[config.mk]
export PLATFORM = asap7
export DESIGN_NAME = mem_lane_ctrl
export DESIGN_NICKNAME = d
export VERILOG_FILES = /design/src/rtl/mem_pkg.sv /design/src/rtl/lane_align.sv /design/src/rtl/mem_lane_ctrl.sv
export SDC_FILE = /design/constraint.sdc
export NUM_CORES = 1
export LEC_CHECK = 0
export BUFFER_PORTS_ARGS = -buffer_cell BUFx2_ASAP7_75t_R
export CAP_MARGIN = 10
export CORE_AREA = 1.2 1.2 13.3 13.5
export CORNER = BC
export DETAILED_ROUTE_END_ITERATION = 16
export DIE_AREA = 0 0 14.5 14.7
export PLACE_DENSITY = 0.86
export SLEW_MARGIN = 10
export SYNTH_ARGS = -nofsm -noshare
export SYNTH_HDL_FRONTEND = slang
export SYNTH_HIERARCHICAL = 1
export SYNTH_MINIMUM_KEEP_SIZE = 0
export SYNTH_SLANG_ARGS = --single-unit
[constraint.sdc]
# times in ps, capacitances in fF
create_clock -name mclk -period 640 [get_ports mclk]
set_input_delay 32 -clock mclk [delete_from_list [all_inputs] [get_ports mclk]]
set_output_delay 32 -clock mclk [all_outputs]
set_load 0.5 [all_outputs]
[src/rtl/mem_pkg.sv]
// Shared definitions for the core's memory request path: size encodings,
// controller state enum and the default port register address.
package mem_pkg;

  localparam logic [1:0] SZ_BYTE = 2'd0;
  localparam logic [1:0] SZ_HALF = 2'd1;
  localparam logic [1:0] SZ_WORD = 2'd2;

  localparam logic [31:0] DEFAULT_PORT_ADDR = 32'h0000_2000;

  typedef enum logic [2:0] {
    IDLE,
    RD_WAIT,
    RD_CAP,
    WR,
    DONE
  } state_t;

  // Half may straddle lanes 1-2 but not run off the word; size 3 is never legal.
  function automatic logic is_misaligned(input logic [1:0] offset, input logic [1:0] sz);
    logic bad;
    bad = 1'b0;
    case (sz)
      SZ_BYTE: bad = 1'b0;
      SZ_HALF: bad = (offset == 2'd3);
      SZ_WORD: bad = (offset != 2'd0);
      default: bad = 1'b1;
    endcase
    return bad;
  endfunction

endpackage

[src/rtl/lane_align.sv]
// Combinational byte-lane steering between right-justified core data and
// the 32-bit SRAM word, in both store and load directions.
module lane_align
  import mem_pkg::*;
(
  input  logic [1:0]  offset,
  input  logic [1:0]  size,
  input  logic [31:0] store_data,
  input  logic [31:0] load_word,
  output logic [3:0]  byte_mask,
  output logic [31:0] store_lanes,
  output logic [31:0] load_data
);

  logic [31:0] load_shifted;

  always_comb begin
    byte_mask    = 4'b1111;
    store_lanes  = store_data << {offset, 3'b000};
    load_shifted = load_word >> {offset, 3'b000};
    load_data    = load_shifted;
    case (size)
      SZ_BYTE: begin
        byte_mask = 4'b0001 << offset;
        load_data = {24'b0, load_shifted[7:0]};
      end
      SZ_HALF: begin
        byte_mask = 4'b0011 << offset;
        load_data = {16'b0, load_shifted[15:0]};
      end
      default: begin
        byte_mask = 4'b1111;
        load_data = load_shifted;
      end
    endcase
  end

endmodule

[src/rtl/mem_lane_ctrl.sv]
// Executes the core's held-level memory request against a byte-enabled
// synchronous SRAM and hosts the memory-mapped port bit.
module mem_lane_ctrl
  import mem_pkg::*;
#(
  parameter int          ADDR_W    = 11,
  parameter logic [31:0] PORT_ADDR = DEFAULT_PORT_ADDR
) (
  input  logic              mclk,
  input  logic              reset,
  input  logic              rw_req,
  input  logic              rw,
  input  logic [31:0]       address,
  input  logic [1:0]        size,
  input  logic [31:0]       write_data,
  output logic [31:0]       read_data,
  output logic              data_valid,
  output logic              err,
  output logic              port,
  output logic [ADDR_W-1:0] ram_addr,
  output logic              ram_en,
  output logic [3:0]        ram_we,
  output logic [31:0]       ram_wdata,
  input  logic [31:0]       ram_rdata
);

  state_t      state;
  logic [1:0]  off_reg;
  logic [1:0]  size_reg;

  logic [1:0]  align_off;
  logic [1:0]  align_size;
  logic [3:0]  align_mask;
  logic [31:0] align_wdata;
  logic [31:0] align_rdata;
  logic        port_hit;
  logic        out_of_range;

  // Store steering uses the live request in IDLE; load steering uses the latched one.
  assign align_off    = (state == IDLE) ? address[1:0] : off_reg;
  assign align_size   = (state == IDLE) ? size : size_reg;
  assign port_hit     = (address[31:2] == PORT_ADDR[31:2]);
  assign out_of_range = |address[31:ADDR_W+2];

  lane_align u_lane_align (
    .offset      (align_off),
    .size        (align_size),
    .store_data  (write_data),
    .load_word   (ram_rdata),
    .byte_mask   (align_mask),
    .store_lanes (align_wdata),
    .load_data   (align_rdata)
  );

  always_ff @(posedge mclk) begin
    if (!reset) begin
      state      <= IDLE;
      off_reg    <= 2'd0;
      size_reg   <= SZ_BYTE;
      read_data  <= 32'd0;
      data_valid <= 1'b0;
      err        <= 1'b0;
      port       <= 1'b0;
      ram_addr   <= '0;
      ram_en     <= 1'b0;
      ram_we     <= 4'd0;
      ram_wdata  <= 32'd0;
    end else begin
      case (state)
        IDLE: begin
          if (rw_req) begin
            off_reg   <= address[1:0];
            size_reg  <= size;
            read_data <= 32'd0;
            err       <= 1'b0;
            if (is_misaligned(address[1:0], size)) begin
              err   <= 1'b1;
              state <= DONE;
            end else if (port_hit) begin
              if (rw) port <= write_data[0];
              else    read_data <= {31'b0, port};
              state <= DONE;
            end else if (out_of_range) begin
              state <= DONE;
            end else begin
              ram_en   <= 1'b1;
              ram_addr <= address[ADDR_W+1:2];
              if (rw) begin
                ram_we    <= align_mask;
                ram_wdata <= align_wdata;
                state     <= WR;
              end else begin
                state <= RD_WAIT;
              end
            end
          end
        end
        RD_WAIT: begin
          ram_en <= 1'b0;
          state  <= RD_CAP;
        end
        RD_CAP: begin
          read_data  <= align_rdata;
          data_valid <= 1'b1;
          state      <= DONE;
        end
        WR: begin
          ram_en <= 1'b0;
          ram_we <= 4'd0;
          state  <= DONE;
        end
        DONE: begin
          // First DONE cycle raises data_valid; afterwards wait for the core to let go.
          if (!data_valid) begin
            data_valid <= 1'b1;
          end else if (!rw_req) begin
            data_valid <= 1'b0;
            err        <= 1'b0;
            state      <= IDLE;
          end
        end
        default: state <= IDLE;
      endcase
    end
  end

endmodule

[asap7_excerpts/config.mk]
# From asap7/config.mk (excerpt)
# A value set with ?= is a default, which the design's own settings replace.
export DONT_USE_CELLS          = *x1p*_ASAP7* *xp*_ASAP7*
export DONT_USE_CELLS          += SDF* ICG*
export PLACE_DENSITY ?= 0.60
export MIN_ROUTING_LAYER       ?= M2
export MIN_CLK_ROUTING_LAYER   ?= M4
export MAX_ROUTING_LAYER       ?= M7
[asap7_excerpts/tech.lef]
# From asap7/lef/asap7_tech_1x_201209.lef (excerpt)
LAYER M1
  TYPE ROUTING ;
  DIRECTION VERTICAL ;
  PITCH 0.036 ;
  WIDTH 0.018 ;
END M1
LAYER M2
  TYPE ROUTING ;
  DIRECTION HORIZONTAL ;
  WIDTH 0.018 ;
  PITCH 0.045 0.036 ;
END M2
LAYER M3
  TYPE ROUTING ;
  DIRECTION VERTICAL ;
  PITCH 0.036 ;
  WIDTH 0.018 ;
END M3
LAYER M4
  TYPE ROUTING ;
  DIRECTION HORIZONTAL ;
  PITCH 0.048 ;
  WIDTH 0.024 ;
END M4
LAYER M5
  TYPE ROUTING ;
  DIRECTION VERTICAL ;
  PITCH 0.048 ;
  WIDTH 0.024 ;
END M5
LAYER M6
  TYPE ROUTING ;
  DIRECTION HORIZONTAL ;
  PITCH 0.064 ;
  WIDTH 0.032 ;
END M6
LAYER M7
  TYPE ROUTING ;
  DIRECTION VERTICAL ;
  PITCH 0.064 ;
  WIDTH 0.032 ;
  TYPE ROUTING ;
  DIRECTION VERTICAL ;
END M7
# From asap7/lef/asap7sc7p5t_28_R_1x_220121a.lef (excerpt)
SITE asap7sc7p5t
  CLASS CORE ;
  SIZE 0.054 BY 0.270 ;
END asap7sc7p5t
[asap7_excerpts/setRC.tcl]
# From asap7/setRC.tcl (excerpt)
# Resistance in kohm and capacitance in fF, per um of wire. Final timing uses extracted values instead.
set_layer_rc -layer M2 -resistance 4.62311E-02 -capacitance 1.84542E-01
set_layer_rc -layer M3 -resistance 3.63251E-02 -capacitance 1.53955E-01
set_layer_rc -layer M4 -resistance 2.03083E-02 -capacitance 1.89434E-01
set_layer_rc -layer M5 -resistance 1.93005E-02 -capacitance 1.71593E-01
set_layer_rc -layer M6 -resistance 1.18619E-02 -capacitance 1.76146E-01
set_layer_rc -layer M7 -resistance 1.25311E-02 -capacitance 1.47030E-01
set_wire_rc -signal -resistance 3.23151E-02 -capacitance 1.73323E-01
set_wire_rc -clock -resistance 5.13971E-02 -capacitance 1.44549E-01
[asap7_excerpts/cells.lib]
/* An excerpt, not the whole library; the values are those that the flow read. It holds, for a
   selection of cell families, the type with the most instances after synthesis of the first run. It
   also covers part of the worst setup path after synthesis of the first run. Delay tables are given
   for some arcs of that path, cut to the rows and columns near its slews and loads. Where several
   tables fit an arc's edges, the slowest sets its delay; tables that set no delay on this path are
   left out. Units and nominal conditions, the same in each file, are given once. Everything else is
   left out. */
/* asap7/lib/NLDM/asap7sc7p5t_INVBUF_RVT_FF_nldm_220122.lib.gz */
library (asap7sc7p5t_INVBUF_RVT_FF_nldm_211120) {
  delay_model : table_lookup;
  capacitive_load_unit (1,ff);
  leakage_power_unit : "1pW";
  time_unit : "1ps";
  voltage_unit : "1V";
  input_threshold_pct_fall : 50;
  input_threshold_pct_rise : 50;
  nom_temperature : 0;
  nom_voltage : 0.77;
  output_threshold_pct_fall : 50;
  output_threshold_pct_rise : 50;
  slew_lower_threshold_pct_fall : 10;
  slew_lower_threshold_pct_rise : 10;
  slew_upper_threshold_pct_fall : 90;
  slew_upper_threshold_pct_rise : 90;
  operating_conditions (PVT_0P77V_0C) {
    process : 1;
    temperature : 0;
    voltage : 0.77;
  }
  lu_table_template (delay_template_7x7_x1) {
    variable_1 : input_net_transition;
    variable_2 : total_output_net_capacitance;
  }
  cell (BUFx2_ASAP7_75t_R) {
    area : 0.0729;
    leakage_power () {
      value : 86.9786;
    }
    pin (Y) {
      direction : output;
      function : "A";
    }
    pin (A) {
      direction : input;
      capacitance : 0.577042;
    }
  }
  cell (BUFx6f_ASAP7_75t_R) {
    area : 0.1458;
    pin (Y) {
      direction : output;
      function : "A";
      timing () {
        related_pin : "A";
        timing_sense : positive_unate;
        timing_type : combinational;
        cell_rise (delay_template_7x7_x1) {
          index_1 ("5, 10");
          index_2 ("2.88, 5.76, 11.52, 23.04");
          values ( \
            "11.1796, 12.8783, 15.8158, 21.211", \
            "12.7552, 14.4453, 17.3573, 22.7503" \
          );
        }
      }
    }
    pin (A) {
      direction : input;
      capacitance : 1.33316;
    }
  }
  cell (INVx1_ASAP7_75t_R) {
    area : 0.04374;
    leakage_power () {
      value : 32.6162;
    }
    pin (Y) {
      direction : output;
      function : "!A";
    }
    pin (A) {
      direction : input;
      capacitance : 0.683716;
    }
  }
  cell (INVx2_ASAP7_75t_R) {
    area : 0.05832;
    pin (Y) {
      direction : output;
      function : "!A";
      timing () {
        related_pin : "A";
        timing_sense : negative_unate;
        timing_type : combinational;
        cell_fall (delay_template_7x7_x1) {
          index_1 ("5, 10");
          index_2 ("2.88, 5.76, 11.52");
          values ( \
            "6.20442, 9.5891, 16.3103", \
            "7.70026, 11.1566, 17.8942" \
          );
        }
      }
    }
    pin (A) {
      direction : input;
      capacitance : 1.32045;
    }
  }
}
/* asap7/lib/NLDM/asap7sc7p5t_OA_RVT_FF_nldm_211120.lib.gz */
library (asap7sc7p5t_OA_RVT_FF_nldm_211120) {
  lu_table_template (delay_template_7x7_x1) {
    variable_1 : input_net_transition;
    variable_2 : total_output_net_capacitance;
  }
  cell (OA211x2_ASAP7_75t_R) {
    area : 0.11664;
    leakage_power () {
      value : 109.87;
    }
    pin (Y) {
      direction : output;
      function : "(A1 * B * C) + (A2 * B * C)";
    }
    pin (A1) {
      direction : input;
      capacitance : 0.541166;
    }
    pin (A2) {
      direction : input;
      capacitance : 0.570419;
    }
    pin (B) {
      direction : input;
      capacitance : 0.437017;
    }
    pin (C) {
      direction : input;
      capacitance : 0.447261;
    }
  }
  cell (OA21x2_ASAP7_75t_R) {
    area : 0.10206;
    pin (Y) {
      direction : output;
      function : "(A1 * B) + (A2 * B)";
      timing () {
        related_pin : "B";
        timing_sense : positive_unate;
        timing_type : combinational;
        when : "(A1 * !A2)";
        cell_rise (delay_template_7x7_x1) {
          index_1 ("10, 20, 40");
          index_2 ("1.44, 2.88");
          values ( \
            "17.1387, 19.688", \
            "18.9316, 21.4773", \
            "21.713, 24.3251" \
          );
        }
      }
    }
    pin (A1) {
      direction : input;
      capacitance : 0.618357;
    }
    pin (A2) {
      direction : input;
      capacitance : 0.64849;
    }
    pin (B) {
      direction : input;
      capacitance : 0.636321;
    }
  }
}
/* asap7/lib/NLDM/asap7sc7p5t_SIMPLE_RVT_FF_nldm_211120.lib.gz */
library (asap7sc7p5t_SIMPLE_RVT_FF_nldm_250407) {
  lu_table_template (delay_template_7x7) {
    variable_1 : input_net_transition;
    variable_2 : total_output_net_capacitance;
  }
  cell (AND2x2_ASAP7_75t_R) {
    area : 0.08748;
    cell_leakage_power : 91.3895;
    leakage_power () {
      value : 91.3895;
    }
    pin (Y) {
      direction : output;
      function : "(A * B)";
    }
    pin (A) {
      direction : input;
      capacitance : 0.565527;
    }
    pin (B) {
      direction : input;
      capacitance : 0.577011;
    }
  }
  cell (NAND2x1_ASAP7_75t_R) {
    area : 0.08748;
    pin (Y) {
      direction : output;
      function : "(!A) + (!B)";
      timing () {
        related_pin : "B";
        timing_sense : negative_unate;
        timing_type : combinational;
        cell_rise (delay_template_7x7) {
          index_1 ("20, 40, 80");
          index_2 ("0.72, 1.44, 2.88");
          values ( \
            "10.0462, 12.84, 17.2648", \
            "13.3297, 16.99, 22.7989", \
            "18.2496, 23.0692, 30.6842" \
          );
        }
      }
    }
    pin (A) {
      direction : input;
      capacitance : 1.07898;
    }
    pin (B) {
      direction : input;
      capacitance : 1.08055;
    }
  }
}
/* asap7/lib/NLDM/asap7sc7p5t_SEQ_RVT_FF_nldm_220123.lib */
library (asap7sc7p5t_SEQ_RVT_FF_nldm_220123) {
  lu_table_template (delay_template_7x7) {
    variable_1 : input_net_transition;
    variable_2 : total_output_net_capacitance;
  }
  cell (DFFHQNx1_ASAP7_75t_R) {
    area : 0.2916;
    leakage_power () {
      value : 150.698;
    }
    pin (QN) {
      direction : output;
      function : "IQN";
      timing () {
        related_pin : "CLK";
        timing_sense : non_unate;
        timing_type : rising_edge;
        cell_rise (delay_template_7x7) {
          index_1 ("5, 10");
          index_2 ("0.72, 1.44, 2.88");
          values ( \
            "33.7549, 37.0862, 42.5329", \
            "35.3278, 38.6193, 44.0722" \
          );
        }
      }
    }
    pin (CLK) {
      direction : input;
      capacitance : 0.52201;
    }
    pin (D) {
      direction : input;
      capacitance : 0.62135;
    }
    ff (IQN,IQNN) {
      clocked_on : "CLK";
      next_state : "!D";
    }
  }
}
Cells and area after synthesis of the first run, for the excerpt's cell types

Instances and area:

| cell             | count | area (µm²) |
|---|---|---|
| AND2x2           | 117   | 10.235 |
| INVx1            | 94    | 4.112 |
| DFFHQNx1         | 90    | 26.244 |
| OA211x2          | 61    | 7.115 |
| OA21x2           | 61    | 6.226 |
| BUFx2            | 56    | 4.082 |
| NAND2x1          | 17    | 1.487 |
| BUFx6f           | 4     | 0.583 |
| INVx2            | 1     | 0.058 |
| other types (18) | 203   | 22.351 |
| all cells        | 704   | 82.494 |

Worst setup path after synthesis of the first run, arc by arc

Ideal clock, no wire load.

Path type: register to register
Launch clock arrival: 0.0 ps

Arcs:

| cell     | pins      | edges        | input transition (ps) | load (fF) | arc delay (ps) |
|---|---|---|---|---|---|
| DFFHQNx1 | CLK to QN | rise to rise | 0.0                   | 0.58      | 31.5 |
| BUFx2    | A to Y    | rise to rise | 11.7                  | 5.43      | 20.8 |
| INVx1    | A to Y    | rise to fall | 19.1                  | 3.77      | 16.2 |
| OR2x2    | A to Y    | fall to fall | 22.0                  | 0.58      | 18.9 |
| BUFx2    | A to Y    | fall to fall | 6.1                   | 6.92      | 21.2 |
| NAND2x1  | B to Y    | fall to rise | 20.1                  | 0.64      | 9.7 |
| OA21x2   | B to Y    | rise to rise | 12.5                  | 1.33      | 17.4 |
| BUFx6f   | A to Y    | rise to rise | 8.6                   | 6.53      | 14.4 |
| INVx2    | A to Y    | rise to fall | 9.9                   | 3.08      | 7.9 |
| BUFx3    | A to Y    | fall to fall | 9.7                   | 6.03      | 18.2 |
| BUFx2    | A to Y    | fall to fall | 13.2                  | 6.18      | 22.5 |
| OA21x2   | A1 to Y   | fall to fall | 18.3                  | 0.57      | 18.4 |
| OR5x1    | A to Y    | fall to fall | 6.1                   | 0.43      | 23.8 |
| OA211x2  | B to Y    | fall to fall | 9.7                   | 0.62      | 25.4 |

Arrival: 266.4 ps
Data required time: 629.9 ps
Slack: 363.5 ps

==> results of run 1 <==
cells by family (layout without fill, tap and decap cells):
group                  count (synthesis)  count (layout)  synth area share [%]
AOI/OAI and AO/OA                    199             199                  27.8
buffers and inverters                161             297                  11.6
DFF                                   90              90                  31.8
and+or+nand+nor                      254             254                  28.8
worst paths after layout:
path / to / slack (ps) / cells after the start
worst min-delay path: off_reg[1] / 5 / 2
worst max-delay path: ram_wdata[12] / 249 / 9
worst min register to register: ram_en / 47 / 2
worst max register to register: ram_wdata[12] / 249 / 9
report_power, final:
group	switching (mW)	internal (mW)
sequential	0.00186	0.213
clock	0.0761	0.0681
combinational	0.0719	0.0759
layout make-up:
class / count / share of cell area, %
repair buffers: 185 / 14.2
inverters: 96 / 4.47
multi-input cells: 453 / 49.0
clock buffers: 14 / 1.82
well taps: 90 / 2.75
clock inverters: 2 / 0.199
flip-flops and latches: 90 / 27.5
through the flow:
step / util, % / setup WS [ps]
5_1_grt: 65.1 / 233
6_report: 65.1 / 249
4_1_cts: 65.1 / 260
3_3_place_gp: 63.8 / 266
2_1_floorplan: - / 364
3_5_place_dp: 63.8 / 256
cells in the mapped netlist, drive strengths merged (3+ instances only):
cell type	number
OA211	61
OR4	17
AND4	7
AND3	41
AO22	8
AOI21	3
NAND2	17
OR2	5
INV	96
AND2	117
OR3	11
DFFHQN	90
BUF	65
AO21	47
AO211	15
OA21	61
OAI21	3
OR5	36
metal layers:
layer  vias to the layer above  global-route usage [%]  share of wire (%)
M7                           -                       0                  0
M6                           0                       0                  0
M5                           0                    4.65                6.2
M4                         133                    3.89                 12
M3                         628                    23.1                 48
M2                        3628                    24.4                 34
M1                        2711                       -                  -
worst max-delay path, delay by kind of cell (launching register included):
kind / cells / cell delay, ps
compound gates: 3 / 129
flops: 1 / 57
buf+inv: 2 / 106
simple gates: 4 / 81
cells in the final DEF (no fill, tap or decap), types with 3 or more instances in the layout:
master | synthesis | routed
OA211x2 | 61 | 61
OR3x1 | 10 | 10
OR2x2 | 5 | 5
AND4x1 | 7 | 7
AOI21x1 | 3 | 3
DFFHQNx1 | 90 | 90
INVx1 | 94 | 94
AO21x1 | 47 | 47
OA21x2 | 61 | 61
AND2x2 | 117 | 117
OR4x1 | 17 | 17
AO22x2 | 8 | 8
BUFx4 | 0 | 9
BUFx2 | 56 | 186
NAND2x1 | 17 | 17
AO211x2 | 15 | 15
AND3x1 | 41 | 41
OR5x1 | 36 | 36
OAI21x1 | 3 | 3
==> flow_summary_export.csv, run 1 <==
group,metric,value,unit
outcome,status,"finished clean",
sta,fin_crit,391,ps
sta,setup_viol,0,
yosys,yosysSeqAreaShare,31.8,%
layout,num_antenna_cells,0,
placement,gp_congestion,0.582,
global_routing,gr-total-overflow,0,
yosys,synthTopCellsByArea,"DFFHQNx1 (32%), AND2x2 (12%), OA211x2 (8.6%)",
worst_setup_path,cp_max_fo,50,
yosys,synth_warnings,33,
sta,rsz0062_at_grt,"no",
cts,clk_pin_slew,21,ps
power_and_ir_drop,leakage,63.8,nW
drt,route.detailed.drc,0,
global_routing,grt_usage,11.5,%
sta,period_share,61.0,%
sta,slew_violations,0,
floorplanning,die_x,14.5,um
yosys,synth_cells,704,
global_routing,grt_start_max_net_pins,95,
drt,drt_iter0_drc,239,
worst_setup_path,slowest_stage,"INVx2",
sta,clock_skew,3.55,ps
layout,finalNonFillerCells,930,
yosys,synthArstFlopShare,0,%
layout,multi_input_area,46.7,um^2
global_routing,grt_pass1_vias,6538,
yosys,synth_cell_type_count,27,
drt,vias,7100,
worst_hold_path,min_from,"address[1]",
sta,fin_tns_setup,0,ps
cts,cts_tree,"done",
floorplanning,dieArea,213,um^2
cts,clkSinkCount,90,
drt,routedWlPerCell,2.21,um
drt,ant_nets,0,
worst_setup_path,startpoint,"state[2]",
placement,dpl.hpwl,1490,um
placement,dp.cells,914,
sta,fmax,2560,MHz
layout,drive_gt1_share,56.1,%
layout,fillers,767,
yosys,avgSynthCellArea,0.117,um^2
layout,biggestRegsByFlops,"ram_wdata: 32 flops, read_data: 32 flops, ram_addr: 11 flops",
worst_setup_path,end_kind,"flop",
layout,syn2layout_area_growth,15.5,%
floorplanning,core,146,um^2
layout,layout.nets,937,
cts,cts_buffers,9,
yosys,synth_top_area_share,31.8,%
cts,clk_latency,50,ps
worst_setup_path,cp-start-kind,"flop",
cts,ctsHoldBuffers,0,
floorplanning,start_util,56.4,%
drt,viasPerCell,7.63,
drt,wl_m3,981,um
drt,m4_length,254,um
yosys,synthFlopType,"DFFHQNx1",
layout,finalInstanceArea,95.3,um^2
placement,postPlaceCellArea,93.3,um^2
drt,routed_wl,2060,um
sta,whs,4.60,ps
power_and_ir_drop,p_per_area,5320,mW/mm^2
floorplanning,fp-row-count,45,
worst_setup_path,crit_chain,"INVx1 > OR2x2 > NAND2x1 > OA21x2 > INVx2 > AO21x1 > AND2x2 > OR5x1 > OA211x2",
power_and_ir_drop,total_power,506,uW
floorplanning,io_pins,185,
sta,hold_violations,0,
cts,clockRootBuffer,"BUFx4",
sta,worstMarginPinSlew,233,ps
worst_setup_path,critPathArrivalTime,438,ps
cts,postCtsSetupBuffers,0,
power_and_ir_drop,peakVddDrop,1580,uV
yosys,ys_ff_latch,90,
flow_run,maxCapViolCount,0,
yosys,syn-num-nets,806,
layout,regArea,26.2,um^2
yosys,syn_area,82.5,um^2
worst_hold_path,hp-class,"in2reg",
drt,wl_m2,691,um
worst_setup_path,crit_type,"reg2reg",
yosys,yosysTopAreaCell,"DFFHQNx1",
cts,cts_resized,0,
global_routing,grt_pass1_wl,3180,um
sta,timing.slew.headroom,27.2,%
worst_setup_path,rr_startpoint,"state[2]",
drt,first_pass_iters,3,
placement,port_buffers,184,
cts,htreeDepth,3,
worst_setup_path,slowest_delay,82,ps
cts,clk_path_buf_depth,2,
floorplanning,die_y,14.7,um
worst_setup_path,required,688,ps
(Power assumes the default switching activity.)
==> run 2: changes to the inputs <==
Settings changed: CORE_AREA 1.2 1.2 13.3 13.5 to 1.2 1.2 14.3 14.5, DIE_AREA 0 0 14.5 14.7 to 0 0 15.5 15.7, PLACE_DENSITY 0.86 to 0.79.
Clock period 640 ps to 350 ps, I/O delays scaled along.
==> flow_summary_export.csv, run 2 (synthesis results as in run 1) <==
group,metric,value,unit
floorplanning,core,169,um^2
cts,cts_resized,0,
layout,layout.nets,956,
floorplanning,dieArea,243,um^2
sta,rsz0062_at_grt,"no",
placement,dpl.hpwl,1500,um
placement,port_buffers,184,
flow_run,maxCapViolCount,0,
worst_setup_path,critPathArrivalTime,367,ps
worst_setup_path,crit_type,"reg2reg",
drt,wl_m3,946,um
cts,cts_buffers,9,
floorplanning,die_x,15.5,um
sta,slew_violations,0,
worst_setup_path,cp.buffers_inverters,2,
sta,timing.slew.headroom,45.1,%
worst_setup_path,rr_startpoint,"state[2]",
power_and_ir_drop,intPower,613,uW
drt,routedWlPerCell,2.17,um
sta,fmax,3150,MHz
power_and_ir_drop,seqPwrFrac,42.8,%
cts,clkSinkCount,90,
power_and_ir_drop,p_switching,303,uW
sta,period_share,90.7,%
worst_setup_path,end_kind,"flop",
layout,finalInstanceArea,97.0,um^2
worst_setup_path,startpoint,"state[2]",
layout,syn2layout_area_growth,17.6,%
sta,setup_viol,0,
layout,multi_input_area,46.7,um^2
power_and_ir_drop,peakVddDrop,2930,uV
global_routing,gr-total-overflow,0,
drt,wl_m2,784,um
global_routing,grt_start_max_net_pins,52,
power_and_ir_drop,p_per_area,9440,mW/mm^2
global_routing,grt_pass1_vias,6500,
worst_hold_path,hold_end,"ram_addr[0]",
layout,mostFrequentLayoutCell,"BUFx2",
power_and_ir_drop,p_clk_share,27.3,%
worst_setup_path,reg2reg_to,"ram_wdata[0]",
layout,drive_gt1_share,57.0,%
layout,fillers,939,
drt,drt_iter0_drc,228,
drt,first_pass_iters,4,
worst_hold_path,min_from,"address[2]",
drt,m4_length,231,um
worst_setup_path,required,400,ps
power_and_ir_drop,switching_share,33.0,%
sta,worstMarginPinSlew,176,ps
sta,whs,2.67,ps
sta,hold_violations,0,
cts,clk_pin_slew,25,ps
outcome,status,"finished clean",
power_and_ir_drop,power_frac_comb,29.9,%
drt,route.detailed.drc,0,
drt,ant_nets,0,
worst_setup_path,slowest_delay,58,ps
layout,biggestRegsByFlops,"ram_wdata: 32 flops, read_data: 32 flops, ram_addr: 11 flops",
floorplanning,io_pins,185,
worst_hold_path,hold_path_depth,3,
global_routing,grt_pass1_wl,3230,um
layout,layout_common_cells,"BUFx2 (195), AND2x2 (117), INVx1 (94), DFFHQNx1 (90)",
cts,clk_path_buf_depth,2,
worst_setup_path,crit_family,"simple AND/OR/NAND/NOR gates",
worst_hold_path,hp-class,"in2reg",
floorplanning,fp-row-count,48,
global_routing,grt_usage,10.2,%
cts,clk_latency,51,ps
power_and_ir_drop,leakage,64.8,nW
worst_setup_path,cp_max_fo,44,
cts,clockRootBuffer,"BUFx4",
drt,vias,7038,
sta,clock_skew,3.97,ps
sta,fin_crit,317,ps
layout,num_antenna_cells,0,
cts,htreeDepth,3,
worst_setup_path,cp-start-kind,"flop",
placement,gp_congestion,0.559,
worst_setup_path,reg2reg_slack,33,ps
floorplanning,start_util,48.9,%
sta,fin_tns_setup,0,ps
worst_setup_path,reg2regPathDepth,9,
worst_setup_path,crit_chain,"INVx1 > OR2x2 > NAND2x1 > OA21x2 > BUFx3 > NOR2x1 > AND2x2 > OR5x1 > OA211x2",
drt,viasPerCell,7.37,
cts,cts_tree,"done",
worst_setup_path,slowest_stage,"DFFHQNx1",
layout,regArea,26.2,um^2
placement,postPlaceCellArea,94.2,um^2
floorplanning,die_y,15.7,um
drt,routed_wl,2080,um
## run 2: cell types whose count changed in the layout (fill, tap and decap cells not counted), sizes merged
| cell | change |
|---|---|
| BUF | +14 |
| INV | +4 |
| CKINVDC | +1 |
## run 2: area by class of cell
class	instances	share of cell area, %
clock buffers	9	0.947
clock inverters	7	1.10
inverters	96	4.39
multi-input cells	453	48.2
flip-flops and latches	90	27.1
well taps	96	2.89
repair buffers	204	15.5
## run 2: worst min-delay path, stage by stage
cell,delay (ps)
BUFx2,10
OR4x1,10
OA211x2,16
## run 2: timing repair
item	in CTS	in global routing
setup buffers	0	0
hold endpoints to repair	6	3
hold buffers	8	3
## run 2: routing by layer
layer	GRT usage (%)	share of wire [%]	vias to the layer above
M1	-	-	2749
M2	23.1	38	3661
M3	19.4	46	518
M4	3.53	11	110
M5	3.86	5.5	0
M6	0	0	0
M7	0	0	-
## run 2: power by group through the flow
stage	logic, mW	clock network, mW	registers (mW)
after detailed placement	0.269	0	0.408
after global routing	0.284	0.263	0.392
after CTS	0.271	0.252	0.392
after global placement	0.267	0	0.408
final	0.274	0.250	0.392
after floorplan	0.237	0	0.407
## run 2: worst max path at each step
stage                          to  slack, ps  depth (start not counted)
global placement     ram_wdata[3]         39                          9
floorplan           ram_wdata[29]         74                         13
global route         ram_wdata[0]         23                          9
CTS                  ram_wdata[3]         40                          9
finish               ram_wdata[0]         33                          9
detailed placement   ram_wdata[6]         35                          9
## run 2: per-stage QoR
| stage | setup slack [ps] | utilization [%] | total power, mW | std cells |
|---|---|---|---|---|
| 6_report | 32.6 | 57.5 | 0.916 | 955 |
| 3_5_place_dp | 35.2 | 55.9 | 0.677 | 928 |
| 5_1_grt | 23.3 | 57.5 | 0.939 | 955 |
| 2_1_floorplan | 73.5 | - | 0.643 | 704 |
| 3_3_place_gp | 38.9 | 55.9 | 0.675 | 928 |
| 4_1_cts | 39.5 | 57.4 | 0.915 | 952 |
==> run 3: changes to the inputs <==
Clock period 350 ps to 290 ps, I/O delays scaled along.
==> flow_summary_export.csv, run 3 (synthesis results as in run 1) <==
group,metric,value,unit
sta,slew_violations,0,
layout,multi_input_area,46.7,um^2
worst_hold_path,min_from,"rw_req",
drt,routed_wl,2130,um
placement,port_buffers,184,
drt,wl_m3,986,um
floorplanning,core,169,um^2
floorplanning,dieArea,243,um^2
sta,fmax,3490,MHz
sta,clock_skew,2.94,ps
power_and_ir_drop,p_per_area,11900,mW/mm^2
cts,clockRootBuffer,"BUFx4",
sta,hold_violations,0,
layout,layout.nets,971,
placement,dp.cells,936,
floorplanning,die_x,15.5,um
placement,gp_congestion,0.556,
cts,clk_path_buf_depth,2,
worst_setup_path,crit_type,"reg2reg",
worst_setup_path,crit_chain,"NAND2x1 > OR2x2 > NAND2x1 > OA21x2 > BUFx6f > NOR2x1 > AND2x2 > OR5x1 > OA211x2",
cts,clk_pin_slew,22,ps
cts,clkSinkCount,90,
cts,cts_tree,"done",
sta,period_share,98.8,%
worst_setup_path,reg2reg_to,"ram_wdata[7]",
drt,vias,7109,
layout,drive_gt1_share,57.8,%
worst_setup_path,required,339,ps
worst_setup_path,end_kind,"flop",
drt,wl_m2,759,um
worst_setup_path,slowest_delay,44,ps
worst_setup_path,endpoint,"ram_wdata[7]",
outcome,status,"finished clean",
worst_setup_path,rr_startpoint,"state[1]",
power_and_ir_drop,peakVddDrop,4000,uV
power_and_ir_drop,total_power,1.18,mW
drt,drt_iter0_drc,262,
placement,dpl.hpwl,1540,um
drt,viasPerCell,7.33,
sta,setup_viol,0,
floorplanning,fp-row-count,48,
global_routing,grt_start_max_net_pins,53,
worst_setup_path,cp_max_fo,44,
layout,fillers,921,
cts,cts_buffers,9,
worst_setup_path,slowest_stage,"DFFHQNx1",
drt,m4_length,265,um
drt,first_pass_iters,4,
global_routing,gr-total-overflow,0,
sta,fin_tns_setup,0,ps
drt,ant_nets,0,
layout,syn2layout_area_growth,20.0,%
layout,layout_common_cells,"BUFx2 (202), AND2x2 (117), INVx1 (94), DFFHQNx1 (90)",
flow_run,maxCapViolCount,0,
sta,rsz0062_at_grt,"no",
sta,timing.slew.headroom,54.3,%
floorplanning,io_pins,185,
worst_setup_path,cp.buffers_inverters,1,
global_routing,grt_usage,10.4,%
power_and_ir_drop,leakage,67.1,nW
worst_setup_path,path_common_cell,"NAND2x1",
layout,num_antenna_cells,0,
floorplanning,die_y,15.7,um
drt,route.detailed.drc,0,
floorplanning,start_util,48.9,%
layout,mostFrequentLayoutCell,"BUFx2",
worst_setup_path,cp-start-kind,"flop",
layout,regArea,26.2,um^2
cts,postCtsSetupBuffers,0,
worst_setup_path,cp.depth,9,
worst_setup_path,critPathArrivalTime,335,ps
global_routing,grt_pass1_wl,3280,um
worst_setup_path,reg2regPathDepth,9,
cts,clk_latency,49,ps
sta,fin_crit,287,ps
worst_hold_path,hp-class,"in2reg",
worst_setup_path,crit_family,"simple AND/OR/NAND/NOR gates",
layout,fin_util,58.7,%
layout,finalNonFillerCells,970,
drt,routedWlPerCell,2.20,um
worst_setup_path,startpoint,"state[1]",
sta,worstMarginPinSlew,146,ps
cts,htreeDepth,3,
layout,biggestRegsByFlops,"ram_wdata: 32 flops, read_data: 32 flops, ram_addr: 11 flops",
global_routing,grt_pass1_vias,6427,
worst_setup_path,reg2reg_slack,3,ps
[run 3: cell types whose count changed in the layout (fill, tap and decap cells not counted), sizes merged]
cell  change
INV       -3
BUF      +18
[run 3: where the power goes]
group	total (mW)	switching (mW)	internal (mW)
Combinational	0.338	0.163	0.175
Sequential	0.472	0.00294	0.469
Clock	0.365	0.186	0.179
Total	1.18	0.352	0.823
[run 3: per-stage QoR]
stage               setup WS [ps]  hold slack (ps)  instance area, um^2
finish                       3.49             1.66                 99.0
global route                 6.14            0.217                 99.0
CTS                          25.0           0.0721                 98.5
detailed placement           25.0             41.4                 95.2
global placement             29.4             41.3                 95.2
floorplan                    13.5             24.7                 82.5
[run 3: cell type report]
cell class,instances,share of cell area [%]
Multi-Input combinational cell,453,47.2
Clock inverter,4,0.648
Timing Repair Buffer,219,16.7
Inverter,96,4.30
Tap cell,96,2.83
Sequential cell,90,26.5
Clock buffer,12,1.84
[run 3: how the worst min path moves through the flow]
stage	to	slack (ps)	depth (start not counted)
finish	err	2	3
global route	ram_addr[10]	0.2	3
CTS	err	0.07	3
detailed placement	off_reg[1]	41	2
global placement	off_reg[1]	41	2
floorplan	read_data[0]	25	2
[run 3: what timing repair did]
item	in CTS	in global routing
gates resized for setup	0	0
endpoints found under the hold margin	7	6
hold buffers	12	6
[run 3: per-layer routing]
layer  global-route usage (%)  part of all wire (%)  up-vias
M5                       3.62                   5.6        0
M4                       4.04                    12      107
M2                       23.1                    36     3675
M1                          -                     -     2779
M6                          0                     0        0
M3                       19.9                    46      548
M7                          0                     0        -
[run 3: worst min-delay path: cells and delay by family]
kind,cells,cell delay (ps)
compound gates,1,19
buf+inv,1,18
simple gates,1,13
